--- src/rtl/watch_set_if.sv ---
// Handshake bundle between the watch-setting controller and the board/watch.
//   btn_mode, btn_up : raw push buttons, active-high, asynchronous to clk
//   cur_time         : live BCD time {h_ten,h_one,m_ten,m_one,s_ten,s_one}
//   run_en           : watch count enable
//   load, load_time  : one-cycle write-back strobe and BCD time to load
//   blank_mask       : per-digit blank request, bit 5 = h_ten .. bit 0 = s_one
//   mode             : 00 RUN, 01 SET_HOUR, 10 SET_MIN, 11 SET_SEC
// master = board/watch side, slave = controller side.
interface watch_set_if;
  logic        btn_mode;
  logic        btn_up;
  logic [23:0] cur_time;
  logic        run_en;
  logic        load;
  logic [23:0] load_time;
  logic [5:0]  blank_mask;
  logic [1:0]  mode;

  modport master (
    output btn_mode, btn_up, cur_time,
    input  run_en, load, load_time, blank_mask, mode
  );

  modport slave (
    input  btn_mode, btn_up, cur_time,
    output run_en, load, load_time, blank_mask, mode
  );
endinterface

--- src/rtl/watch_set_ctrl.sv ---
// Button-driven time-setting controller for the 24-hour watch counter.
// Debounces the mode/up buttons, steps RUN -> SET_HOUR -> SET_MIN -> SET_SEC
// -> RUN, edits a captured copy of the time while the watch is frozen, and
// writes it back with a one-cycle load strobe. Idle set modes time out.
// Ports:
//   clk  : 1 kHz system clock
//   rst  : asynchronous, active-high reset
//   bus  : watch_set_if.slave (buttons, cur_time in; run_en, load,
//          load_time, blank_mask, mode out)
// Optional feature: define WATCH_SET_BLINK_EN to blink the edited field via
// blank_mask; without it blank_mask is constant 0.
module watch_set_ctrl #(
  parameter int unsigned DEBOUNCE_MS = 20,
  parameter int unsigned BLINK_HALF  = 250,
  parameter int unsigned TIMEOUT_MS  = 30000
) (
  input  logic        clk,
  input  logic        rst,
  watch_set_if.slave  bus
);

  localparam int unsigned DB_W = (DEBOUNCE_MS > 1) ? $clog2(DEBOUNCE_MS) : 1;
  localparam int unsigned TO_W = (TIMEOUT_MS > 1) ? $clog2(TIMEOUT_MS) : 1;

  typedef enum logic [1:0] {
    S_RUN  = 2'b00,
    S_HOUR = 2'b01,
    S_MIN  = 2'b10,
    S_SEC  = 2'b11
  } state_t;

  state_t          state;
  logic            run_en_q;
  logic            load_q;
  logic [23:0]     edit_q;
  logic [TO_W-1:0] to_cnt;

  logic [1:0]      raw_c;
  logic [1:0]      sync1_q;
  logic [1:0]      sync2_q;
  logic [1:0]      level_q;
  logic [1:0]      press_q;
  logic [DB_W-1:0] db_cnt_q [2];

  logic            mode_p;
  logic            up_p;
  logic            timeout_c;

  // Hours +1 on a BCD pair; anything at or past 23 wraps to 00.
  function automatic logic [7:0] inc_hour(input logic [7:0] v);
    if (v[7:4] > 4'd2 || (v[7:4] == 4'd2 && v[3:0] >= 4'd3))
      inc_hour = 8'h00;
    else if (v[3:0] >= 4'd9)
      inc_hour = {v[7:4] + 4'd1, 4'd0};
    else
      inc_hour = {v[7:4], v[3:0] + 4'd1};
  endfunction

  // Minutes/seconds +1 on a BCD pair; anything at or past 59 wraps to 00.
  function automatic logic [7:0] inc_sexa(input logic [7:0] v);
    if (v[7:4] > 4'd5 || (v[7:4] == 4'd5 && v[3:0] >= 4'd9))
      inc_sexa = 8'h00;
    else if (v[3:0] >= 4'd9)
      inc_sexa = {v[7:4] + 4'd1, 4'd0};
    else
      inc_sexa = {v[7:4], v[3:0] + 4'd1};
  endfunction

  // Bit 0 = mode button, bit 1 = up button.
  assign raw_c = {bus.btn_up, bus.btn_mode};

  // Synchronizer + stable-count debounce; press pulse on accepted rising level.
  always_ff @(posedge clk or posedge rst) begin
    if (rst) begin
      sync1_q <= '0;
      sync2_q <= '0;
      level_q <= '0;
      press_q <= '0;
      for (int i = 0; i < 2; i++) db_cnt_q[i] <= '0;
    end else begin
      sync1_q <= raw_c;
      sync2_q <= sync1_q;
      press_q <= '0;
      for (int i = 0; i < 2; i++) begin
        if (sync2_q[i] == level_q[i]) begin
          db_cnt_q[i] <= '0;
        end else if (db_cnt_q[i] == DB_W'(DEBOUNCE_MS - 1)) begin
          db_cnt_q[i] <= '0;
          level_q[i]  <= sync2_q[i];
          press_q[i]  <= sync2_q[i];
        end else begin
          db_cnt_q[i] <= db_cnt_q[i] + DB_W'(1);
        end
      end
    end
  end

  assign mode_p = press_q[0];
  assign up_p   = press_q[1];

  // Idle exit: only when no press arrives in the terminal-count cycle.
  assign timeout_c = (state != S_RUN) && !mode_p && !up_p &&
                     (to_cnt == TO_W'(TIMEOUT_MS - 1));

  // Mode FSM with edit register, timeout counter and registered outputs.
  always_ff @(posedge clk or posedge rst) begin
    if (rst) begin
      state    <= S_RUN;
      run_en_q <= 1'b1;
      load_q   <= 1'b0;
      edit_q   <= '0;
      to_cnt   <= '0;
    end else begin
      load_q <= 1'b0;
      if (state == S_RUN) begin
        to_cnt <= '0;
        if (mode_p) begin
          edit_q   <= bus.cur_time;
          state    <= S_HOUR;
          run_en_q <= 1'b0;
        end
      end else if (mode_p) begin
        // Mode wins over a coincident up press.
        to_cnt <= '0;
        case (state)
          S_HOUR:  state <= S_MIN;
          S_MIN:   state <= S_SEC;
          default: begin
            state    <= S_RUN;
            run_en_q <= 1'b1;
            load_q   <= 1'b1;
          end
        endcase
      end else if (up_p) begin
        to_cnt <= '0;
        case (state)
          S_HOUR:  edit_q[23:16] <= inc_hour(edit_q[23:16]);
          S_MIN:   edit_q[15:8]  <= inc_sexa(edit_q[15:8]);
          default: edit_q[7:0]   <= inc_sexa(edit_q[7:0]);
        endcase
      end else if (timeout_c) begin
        // Abandon the edit; the watch resumes from its frozen value.
        state    <= S_RUN;
        run_en_q <= 1'b1;
        to_cnt   <= '0;
      end else begin
        to_cnt <= to_cnt + TO_W'(1);
      end
    end
  end

  assign bus.run_en    = run_en_q;
  assign bus.load      = load_q;
  assign bus.load_time = edit_q;
  assign bus.mode      = state;

`ifdef WATCH_SET_BLINK_EN
  localparam int unsigned BL_W = (BLINK_HALF > 1) ? $clog2(BLINK_HALF) : 1;

  logic [BL_W-1:0] blink_cnt;
  logic            blink_ph;
  logic [5:0]      blank_q;
  logic [5:0]      field_c;

  // Digits of the field being edited.
  always_comb begin
    field_c = 6'b000000;
    case (state)
      S_HOUR:  field_c = 6'b110000;
      S_MIN:   field_c = 6'b001100;
      S_SEC:   field_c = 6'b000011;
      default: field_c = 6'b000000;
    endcase
  end

  // Every mode press and timeout changes state, so both restart the blink
  // visible; the mask is built from the post-edge phase so it never lags.
  always_ff @(posedge clk or posedge rst) begin
    if (rst) begin
      blink_cnt <= '0;
      blink_ph  <= 1'b0;
      blank_q   <= '0;
    end else if (mode_p || up_p || timeout_c) begin
      blink_cnt <= '0;
      blink_ph  <= 1'b0;
      blank_q   <= '0;
    end else if (blink_cnt == BL_W'(BLINK_HALF - 1)) begin
      blink_cnt <= '0;
      blink_ph  <= ~blink_ph;
      blank_q   <= blink_ph ? 6'b000000 : field_c;
    end else begin
      blink_cnt <= blink_cnt + BL_W'(1);
      blank_q   <= blink_ph ? field_c : 6'b000000;
    end
  end

  assign bus.blank_mask = blank_q;
`else
  // Blink logic compiled out: every digit stays lit.
  assign bus.blank_mask = 6'(BLINK_HALF) & 6'b000000;
`endif

endmodule

--- src/flat_wrapper.sv ---
// flat-port wrapper written by rule: the top's interface ports become plain ports
module watch_set_ctrl_flat 
#(
  parameter int unsigned DEBOUNCE_MS = 20,
  parameter int unsigned BLINK_HALF  = 250,
  parameter int unsigned TIMEOUT_MS  = 30000
)
  (clk, rst, bus_btn_mode, bus_btn_up, bus_cur_time, bus_run_en, bus_load, bus_load_time, bus_blank_mask, bus_mode);
  watch_set_if bus_i ();
  input  logic clk;
  input  logic rst;
  input wire logic [$bits(bus_i.btn_mode)-1:0] bus_btn_mode;
  input wire logic [$bits(bus_i.btn_up)-1:0] bus_btn_up;
  input wire logic [$bits(bus_i.cur_time)-1:0] bus_cur_time;
  output wire logic [$bits(bus_i.run_en)-1:0] bus_run_en;
  output wire logic [$bits(bus_i.load)-1:0] bus_load;
  output wire logic [$bits(bus_i.load_time)-1:0] bus_load_time;
  output wire logic [$bits(bus_i.blank_mask)-1:0] bus_blank_mask;
  output wire logic [$bits(bus_i.mode)-1:0] bus_mode;
  assign bus_i.btn_mode = bus_btn_mode;
  assign bus_i.btn_up = bus_btn_up;
  assign bus_i.cur_time = bus_cur_time;
  assign bus_run_en = bus_i.run_en;
  assign bus_load = bus_i.load;
  assign bus_load_time = bus_i.load_time;
  assign bus_blank_mask = bus_i.blank_mask;
  assign bus_mode = bus_i.mode;
  watch_set_ctrl #(.DEBOUNCE_MS(DEBOUNCE_MS), .BLINK_HALF(BLINK_HALF), .TIMEOUT_MS(TIMEOUT_MS)) u_core (.clk(clk), .rst(rst), .bus(bus_i));
endmodule
--- config.mk ---
export PLATFORM = asap7
export DESIGN_NAME = watch_set_ctrl_flat
export DESIGN_NICKNAME = d
export VERILOG_FILES = /design/src/rtl/watch_set_if.sv /design/src/rtl/watch_set_ctrl.sv /design/src/flat_wrapper.sv
export SDC_FILE = /design/constraint.sdc
export NUM_CORES = 1
export LEC_CHECK = 0
export BUFFER_PORTS_ARGS = -buffer_cell BUFx2_ASAP7_75t_R
export CAP_MARGIN = 10
export CORE_AREA = 1.5 1.5 9.5 15.6
export CORNER = TC
export DETAILED_ROUTE_END_ITERATION = 10
export DIE_AREA = 0 0 11 17.1
export HOLD_SLACK_MARGIN = 6.0
export PLACE_DENSITY = 0.74
export REMOVE_ABC_BUFFERS = 1
export SYNTH_ARGS = -nofsm -noshare
export SYNTH_HDL_FRONTEND = slang
export SYNTH_SLANG_ARGS = --single-unit
--- constraint.sdc ---
# times in ps, capacitances in fF
create_clock -name clk -period 720 [get_ports clk]
set_input_delay 108 -clock clk [delete_from_list [all_inputs] [get_ports clk]]
set_output_delay 108 -clock clk [all_outputs]
set_load 0.5 [all_outputs]
==> results of run 1 <==
[synthesized netlist by cell type (all sizes together) (8+ instances only)]
cell and number:
AND2 22, AND3 23, AND4 8, AO21 19, AO32 14, BUF 16
DFFASRHQN 61, INV 47, NAND2 23, OA21 18, OAI21 8, OR2 8
OR3 15
[cells in the final DEF (no fill, tap or decap), types with 15 or more instances in the layout]
cell type and count:
AND3x1 23, TIEHIx1 61, INVx1 46, DFFASRHQNx1 61
AO21x1 19, NAND2x1 23, OA21x2 18, OR3x1 15
AND2x2 21, BUFx2 57
[kinds of logic (layout without fill, tap and decap cells)]
group / Yosys count / after routing
simple gates: 116 / 116
compound gates: 84 / 84
buf+inv: 63 / 119
flops: 61 / 61
xor+xnor: 9 / 9
other cells: 2 / 67
[metrics by stage]
step	hold slack (ps)	area [sq um]	utilization [%]	worst slack, ps	total power (uW)
floorplan	46.63	50.05	-	378.2	71.34
global placement	46.80	57.14	52.27	381.7	74.86
detailed placement	47.01	57.14	52.27	375.8	74.99
CTS	43.51	58.96	53.94	367.2	153.6
global route	41.77	58.96	53.94	356.2	157.3
finish	45.28	58.96	53.94	363.8	152.3
[path summary, 6_finish.rpt]
path / slack, ps / from / cells after the start / end
min in group asynchronous: 64 / rst / 2 / u_core.db_cnt_q[4]$_DFF_PP0_
max: 364 / u_core.bus.mode[1]$_DFFE_PP0P_ / 5 / u_core.bus.load_time[2]$_DFFE_PP0P_
max in group asynchronous: 504 / rst / 3 / u_core.bus.run_en$_DFFE_PP1P_
max reg2reg: 364 / u_core.bus.mode[1]$_DFFE_PP0P_ / 5 / u_core.bus.load_time[2]$_DFFE_PP0P_
min: 45 / u_core.sync1_q[0]$_DFF_PP0_ / 1 / u_core.sync2_q[0]$_DFF_PP0_
min reg2reg: 45 / u_core.sync1_q[0]$_DFF_PP0_ / 1 / u_core.sync2_q[0]$_DFF_PP0_
[flip-flops by register name, summed over array words and instances, names as in the netlist]
name	cells
u_core.sync2_q	2
u_core.sync1_q	2
u_core.bus.run_en	1
u_core.bus.load	1
u_core.db_cnt_q	10
u_core.level_q	2
u_core.to_cnt	15
u_core.bus.load_time	24
u_core.bus.mode	2
u_core.press_q	2
[layout make-up]
type | instances | area share, %
Clock inverter | 2 | 0.2473
Sequential cell | 61 | 39.22
Clock buffer | 14 | 2.844
Tie cell | 67 | 4.970
Tap cell | 102 | 5.045
Multi-Input combinational cell | 209 | 37.22
Inverter | 47 | 3.511
Timing Repair Buffer | 56 | 6.949
[power by group through the flow]
stage,Clock (uW),Sequential [uW],Combinational [uW]
3_3_place_gp,0,63.2,11.6
3_5_place_dp,0,63.3,11.7
2_1_floorplan,0,63.2,8.18
6_report,79.0,61.5,11.8
5_1_grt,83.1,61.5,12.6
4_1_cts,80.4,61.5,11.8
[critical path, stage by stage (launching register included)]
cell and delay, ps:
DFFASRHQNx1 113, AND2x2 65, NAND2x1 40, AO21x1 54, AO32x1 39, AND2x2 21
[per-layer routing]
metal / global-route usage (%) / vias up
M1: - / 1326
M2: 12.71 / 1990
M3: 14.02 / 179
M4: 1.587 / 42
M5: 2.491 / 0
M6: 0 / 0
M7: 0 / -
==> flow_summary.yaml, run 1 <==
cells_and_area:
  fillers: 584
  num-nets-final: 479
  n_antenna_cell: 0
  register_area_sq_um: 23.12
  multiInputGateArea_sq_um: 21.94
  syn2layout_area_growth_pct: 21.70
  drive_gt1_share_pct: 29.82
  final_cells: 558
global_routing:
  overflow: 0
  grt_pass1_wl_um: 1600
  grt_max_degree: 41
  grt_usage_pct: 6.373
  grt_pass1_vias: 3299
place:
  io_buffers: 55
  gp_congestion: 0.5832
  dp_cells: 542
  dpl.hpwl_um: 753.7
routing:
  drc: 0
  vias_per_cell: 6.339
  first_iter_violations: 118
  wl_per_cell_um: 1.746
  detail-route-antenna-nets: 0
  wl_m2_um: 339
  top_layer: "M5"
  routed-wl-m3_um: 536
  totalWireLength_um: 974
  drtPass1Iterations: 4
  wl_m4_um: 60
  via_count: 3537
logic_synthesis:
  ys_types: 34
  synthFlopType: "DFFASRHQNx1"
  asyncSetResetFlopFracSynth_pct: 100.0
  synth_comb_area_leader: "simple AND/OR/NAND/NOR gates"
  yosys.area.top_type: "DFFASRHQNx1"
  seq_area_frac_synth_pct: 47.73
  ys_warn_count: 1
  netlist_top_cells_area: "DFFASRHQNx1 (48%), INVx1 (4.2%), AND3x1 (4.2%), NAND2x1 (4.2%), AND2x2 (3.8%)"
  synth_xor_area_share_pct: 2.979
  syn_area_sq_um: 48.45
  syn_inst: 335
  ys_ff_latch: 61
  synth_fa_ha_area_share_pct: 0
  synth_area_per_cell_sq_um: 0.1446
  yosysTopAreaCellShare_pct: 47.73
  synth_compound_gate_area_share_pct: 20.19
  synthSimpleGateAreaFrac_pct: 22.12
timing:
  slew_headroom_pct: 56.60
  fin_setup_tns_ps: 0
  rsz0062_at_grt: "false"
  fmax_ghz: 2.807
  clock_skew_ps: 4.693
  drv_slew: 0
  worstMarginPinSlew_ps: 138.9
  hold_violations: 0
  fin_crit_sh_pct: 49.48
  period_needed_ps: 356.2
  setup_viol: 0
cts:
  cts_tree: "done"
  clock-sinks: 61
  clock_latency_ps: 61
  cts.path.max_buffers: 2
  cts_buffers: 9
  post_cts_resized: 0
  holdBufCountCts: 0
  h-tree-depth: 3
  cts_setup_buffers: 0
  cts-root-buf: "BUFx4"
  path_clk_slew_ps: 20
die:
  ios: 62
  dieArea_sq_um: 188.1
  die_x_um: 11
  dieHeight_um: 17.10
  core.rowCount: 51
  core_area_sq_um: 109.3
  start_util_pct: 44.32
status:
  outcome: "finished clean"
power:
  leakage_uw: 0.04364
  p_per_area_mw_per_mm2: 2583
  power.share.clock_pct: 51.9
  irDropWorstVdd_mv: 0.8152
  seqPwrFrac_pct: 40.4
  p_switching_uw: 43.89
  p_comb_share_pct: 7.8
  internal_power_uw: 108.4
  switching_share_pct: 28.82
worst_setup_path:
  path_max_fanout: 18
  cp-start-kind: "flop"
  critPathKind: "reg -> reg"
  cp_data_arrival_time_ps: 400
  required_ps: 764
  end_kind: "flop"
min_path:
  hold_class: "reg -> reg"
run:
  drv_cap: 0
No activity file was read; power rests on OpenSTA's default activity.
==> inputs of run 2 (changes only) <==
==> constraint.sdc (replaced) <==
# times in ps, capacitances in fF
create_clock -name clk -period 330 [get_ports clk]
set_input_delay 49.5 -clock clk [delete_from_list [all_inputs] [get_ports clk]]
set_output_delay 49.5 -clock clk [all_outputs]
set_load 0.5 [all_outputs]
==> run 2 against run 1 <==
Critical path depth did not move. Non-clock buffer count rose by 12. Final area rose by 2.0%. Utilization rose by 1.1 points. Clock skew rose by 0.10 ps. Register-to-register slack got worse by 340 ps.
==> flow_summary.yaml, run 2 (synthesis gave the netlist of run 1 again) <==
power:
  leakage_uw: 0.04569
  irDropWorstVdd_mv: 1.789
  p_per_area_mw_per_mm2: 5814
worst_setup_path:
  path_buf_inv: 0
  crit_chain: "OR5x2 -> OR3x1 -> OR3x1 -> XOR2x2 -> AND2x4"
  end_kind: "flop"
  critPathSlowestCell: "DFFASRHQNx1"
  path_common_cell: "OR3x1"
  reg2reg_slack_ps: 28
  slowest_delay_ps: 78
  critPathKind: "reg -> reg"
  cp-start-kind: "flop"
  required_ps: 374
  cp_data_arrival_time_ps: 346
  path_max_fanout: 7
  cp_top_family: "simple AND/OR/NAND/NOR gates"
place:
  gp_congestion: 0.5506
  pre_cts_ws_ps: 33.58
  dpl.hpwl_um: 772.5
  io_buffers: 55
cells_and_area:
  num-nets-final: 491
  final_cell_mix: "BUFx2 (61), DFFASRHQNx1 (61), TIEHIx1 (61)"
  drive_gt1_share_pct: 31.62
  n_antenna_cell: 0
  syn2layout_area_growth_pct: 24.17
  largest_reg_flops: 24
status:
  outcome: "finished clean"
timing:
  setup_viol: 0
  worstMarginPinSlew_ps: 144.2
  fin_setup_tns_ps: 0
  fin_crit_sh_pct: 91.40
  setup_ws_ps: 28.38
  fmax_ghz: 3.315
  period_needed_ps: 301.6
  slew_headroom_pct: 54.95
  hold_violations: 0
  drv_slew: 0
  clock_skew_ps: 4.797
  rsz0062_at_grt: "false"
run:
  drv_cap: 0
die:
  start_util_pct: 44.32
  die_x_um: 11
  ios: 62
  core_area_sq_um: 109.3
  dieArea_sq_um: 188.1
  dieHeight_um: 17.10
  core.rowCount: 51
global_routing:
  grt_pass1_vias: 3399
  grt.m3_usage_pct: 13.88
  grt_usage_pct: 6.274
  overflow: 0
  grt_max_degree: 32
  grt_util_m2_pct: 12.22
  grt.m4_usage_pct: 2.010
  grt_pass1_wl_um: 1582
  grt_busiest_layer: "M3"
routing:
  vias_per_cell: 6.261
  totalWireLength_um: 966
  detail-route-antenna-nets: 0
  first_iter_violations: 56
  drtPass1Iterations: 4
  wl_per_cell_um: 1.695
  via_count: 3569
  drc: 0
cts:
  cts.path.max_buffers: 2
  path_clk_slew_ps: 22
  cts_buffers: 9
  cts_setup_buffers: 0
  cts-root-buf: "BUFx4"
  clock-sinks: 61
  h-tree-depth: 3
  clock_latency_ps: 62
  cts_tree: "done"
min_path:
  hold_class: "in -> reg"
## run 2: changes by cell type in the layout (fill, tap and decap cells not counted), sizes merged
| cell | before | now |
|---|---|---|
| BUF | 70 | 83 |
| INV | 49 | 48 |
## run 2: final cells by class
class | instances | area [sq um]
tap | 102 | 2.974
clock inverter | 1 | 0.08748
sequential | 61 | 23.12
timing repair buffer | 68 | 5.074
fill | 592 | 49.15
multi-input combinational | 209 | 21.94
tie | 67 | 2.931
inverter | 47 | 2.070
clock buffer | 15 | 1.954
## run 2: tightest hold or removal path: stages
cell	delay, ps
BUFx2	16
AOI21x1	12
AOI22x1	10
## run 2: final timing paths
| kind | from | to | cells past startpoint |
|---|---|---|---|
| setup / recovery | u_core.to_cnt[1]$_DFF_PP0_ | u_core.to_cnt[14]$_DFF_PP0_ | 5 |
| hold / removal | bus_cur_time[20] | u_core.bus.load_time[20]$_DFFE_PP0P_ | 3 |
| setup reg to reg | u_core.to_cnt[1]$_DFF_PP0_ | u_core.to_cnt[14]$_DFF_PP0_ | 5 |
| hold reg to reg | u_core.sync1_q[1]$_DFF_PP0_ | u_core.sync2_q[1]$_DFF_PP0_ | 1 |
| max in group asynchronous | rst | u_core.to_cnt[0]$_DFF_PP0_ | 3 |
| min in group asynchronous | rst | u_core.to_cnt[8]$_DFF_PP0_ | 2 |
## run 2: per-stage QoR
step                area, sq um  hold WS (ps)  util [%]  total power (uW)  instances
floorplan                 50.05         39.12         -             155.6        384
global route              60.16         6.262     55.04             360.6        570
finish                    60.16         9.009     55.04             349.8        570
global placement          57.75         47.67     52.83             163.4        549
CTS                       60.08         7.750     54.97             351.9        569
detailed placement        57.75         47.28     52.83             163.7        549
## run 2: layer usage
| metal | part of all wire, % | wire length [um] |
|---|---|---|
| M2 | 34 | 327 |
| M3 | 55 | 534 |
| M4 | 7.1 | 69 |
| M5 | 3.7 | 36 |
| M6 | 0 | 0 |
| M7 | 0 | 0 |
## run 2: timing repair
action / CTS / global route
hold endpoints to repair: 2 / 1
hold buffers: 4 / 1
resized for setup: 0 / 0
## run 2: report_power, final
group / switching (uW) / total (uW) / internal, uW
sequential: 3.34 / 134 / 131
combinational: 15.2 / 27.0 / 11.7
clock: 77.6 / 189 / 111
==> inputs of run 3 (changes only) <==
--- a/config.mk
+++ b/config.mk
@@ -7,12 +7,12 @@
 export LEC_CHECK = 0
 export BUFFER_PORTS_ARGS = -buffer_cell BUFx2_ASAP7_75t_R
 export CAP_MARGIN = 10
-export CORE_AREA = 1.5 1.5 9.5 15.6
+export CORE_AREA = 2 2 10.5 16.9
 export CORNER = TC
 export DETAILED_ROUTE_END_ITERATION = 10
-export DIE_AREA = 0 0 11 17.1
+export DIE_AREA = 0 0 12.5 18.9
 export HOLD_SLACK_MARGIN = 6.0
-export PLACE_DENSITY = 0.74
+export PLACE_DENSITY = 0.68
 export REMOVE_ABC_BUFFERS = 1
 export SYNTH_ARGS = -nofsm -noshare
 export SYNTH_HDL_FRONTEND = slang
==> run 3 against run 2 <==
Fmax is 0.87% higher. Sequential cell count is the same. Routed wire length increased by 5.2%. Critical endpoint unchanged. Largest cell class unchanged.
==> flow_summary.yaml, run 3 (synthesis gave the netlist of run 1 again) <==
status:
  outcome: "finished clean"
global_routing:
  grt_pass1_wl_um: 1637
  grt_max_degree: 34
  grt_pass1_vias: 3455
  grt_usage_pct: 5.308
  overflow: 0
cts:
  cts.path.max_buffers: 2
  cts_setup_buffers: 0
  h-tree-depth: 3
  cts-root-buf: "BUFx4"
  path_clk_slew_ps: 21
  clock_latency_ps: 61
  clock-sinks: 61
  cts_buffers: 9
  cts_tree: "done"
worst_setup_path:
  path_common_cell: "OR3x1"
  required_ps: 374
  slowest_delay_ps: 77
  end_kind: "flop"
  crit_chain: "OR5x2 -> OR3x1 -> OR3x1 -> XOR2x2 -> AND2x4"
  critPathKind: "reg -> reg"
  critPathSlowestCell: "DFFASRHQNx1"
  cp-start-kind: "flop"
  cp_data_arrival_time_ps: 343
  path_max_fanout: 7
routing:
  drc: 0
  routed-wl-m3_um: 582
  vias_per_cell: 6.110
  wl_per_cell_um: 1.767
  drtPass1Iterations: 2
  wl_m4_um: 70
  wl_m2_um: 311
  detail-route-antenna-nets: 0
  via_count: 3513
  totalWireLength_um: 1016
  first_iter_violations: 100
timing:
  hold_violations: 0
  clock_skew_ps: 3.657
  drv_slew: 0
  rsz0062_at_grt: "false"
  setup_viol: 0
  slew_headroom_pct: 65.94
  fin_setup_tns_ps: 0
  fin_hold_ws_ps: 9.505
  fin_crit_sh_pct: 90.61
  worstMarginPinSlew_ps: 109.0
  fmax_ghz: 3.344
  period_needed_ps: 299.0
cells_and_area:
  syn2layout_area_growth_pct: 24.14
  largest_reg_flops: 24
  num-nets-final: 491
  final_cell_mix: "DFFASRHQNx1 (61), TIEHIx1 (61), BUFx2 (60)"
  drive_gt1_share_pct: 31.48
  final_util_pct: 48.97
  n_antenna_cell: 0
  fillers: 663
die:
  core_area_sq_um: 122.8
  dieArea_sq_um: 236.3
  dieHeight_um: 18.90
  core.rowCount: 54
  die_x_um: 12.50
  start_util_pct: 39.45
  ios: 62
min_path:
  hold_class: "in -> reg"
power:
  p_per_area_mw_per_mm2: 5635
  irDropWorstVdd_mv: 1.839
  leakage_uw: 0.04544
place:
  dpl.hpwl_um: 818.8
  io_buffers: 55
  gp_congestion: 0.5950
run:
  drv_cap: 0
[run 3: critical path, delay by kind of cell, from the launching register on]
kind / cells / cell delay [ps]
flip-flops: 1 / 77
AND/OR/NAND/NOR: 4 / 168
XOR/XNOR: 1 / 36
[run 3: worst paths after layout]
kind | start | slack (ps) | cells after the start | endpoint
max | u_core.to_cnt[1]$_DFF_PP0_ | 31 | 5 | u_core.to_cnt[14]$_DFF_PP0_
min | bus_cur_time[20] | 10 | 3 | u_core.bus.load_time[20]$_DFFE_PP0P_
max reg2reg | u_core.to_cnt[1]$_DFF_PP0_ | 31 | 5 | u_core.to_cnt[14]$_DFF_PP0_
min reg2reg | u_core.sync1_q[0]$_DFF_PP0_ | 47 | 1 | u_core.sync2_q[0]$_DFF_PP0_
max in group asynchronous | rst | 219 | 4 | u_core.sync2_q[0]$_DFF_PP0_
min in group asynchronous | rst | 13 | 3 | u_core.bus.load_time[8]$_DFFE_PP0P_
[run 3: timing repair]
action,CTS,global route
hold buffers,5,0
resized for setup,0,0
hold endpoints to repair,14,0
[run 3: per-stage QoR]
| step | area [sq um] | cells | setup slack [ps] | total power, uW |
|---|---|---|---|---|
| 2_1_floorplan | 50.05 | 384 | 19.05 | 155.6 |
| 3_3_place_gp | 57.93 | 555 | 39.38 | 163.6 |
| 3_5_place_dp | 57.93 | 555 | 36.15 | 163.9 |
| 4_1_cts | 60.14 | 575 | 32.40 | 340.8 |
| 5_1_grt | 60.14 | 575 | 24.41 | 350.3 |
| 6_report | 60.14 | 575 | 30.99 | 338.9 |
[run 3: cell type report]
class	count	area (sq um)	area share, %
sequential	61	23.12	38.45
multi-input combinational	209	21.94	36.48
timing repair buffer	68	5.074	8.436
tap	108	3.149	5.236
tie	67	2.931	4.873
inverter	47	2.070	3.442
clock buffer	13	1.706	2.836
clock inverter	2	0.1458	0.2424
[run 3: metal layers]
layer,up-vias,GRT usage [%]
M1,1349,-
M3,171,12.05
M2,1937,9.485
M4,52,1.548
M7,-,0.04735
M6,2,0.05369
M5,2,2.411
[run 3: report_power, final]
group	total [uW]	switching [uW]	leakage, uW	internal [uW]
registers	134	3.29	0.00907	131
logic	27.0	15.2	0.0340	11.7
clock network	178	78.7	0.00239	99.1
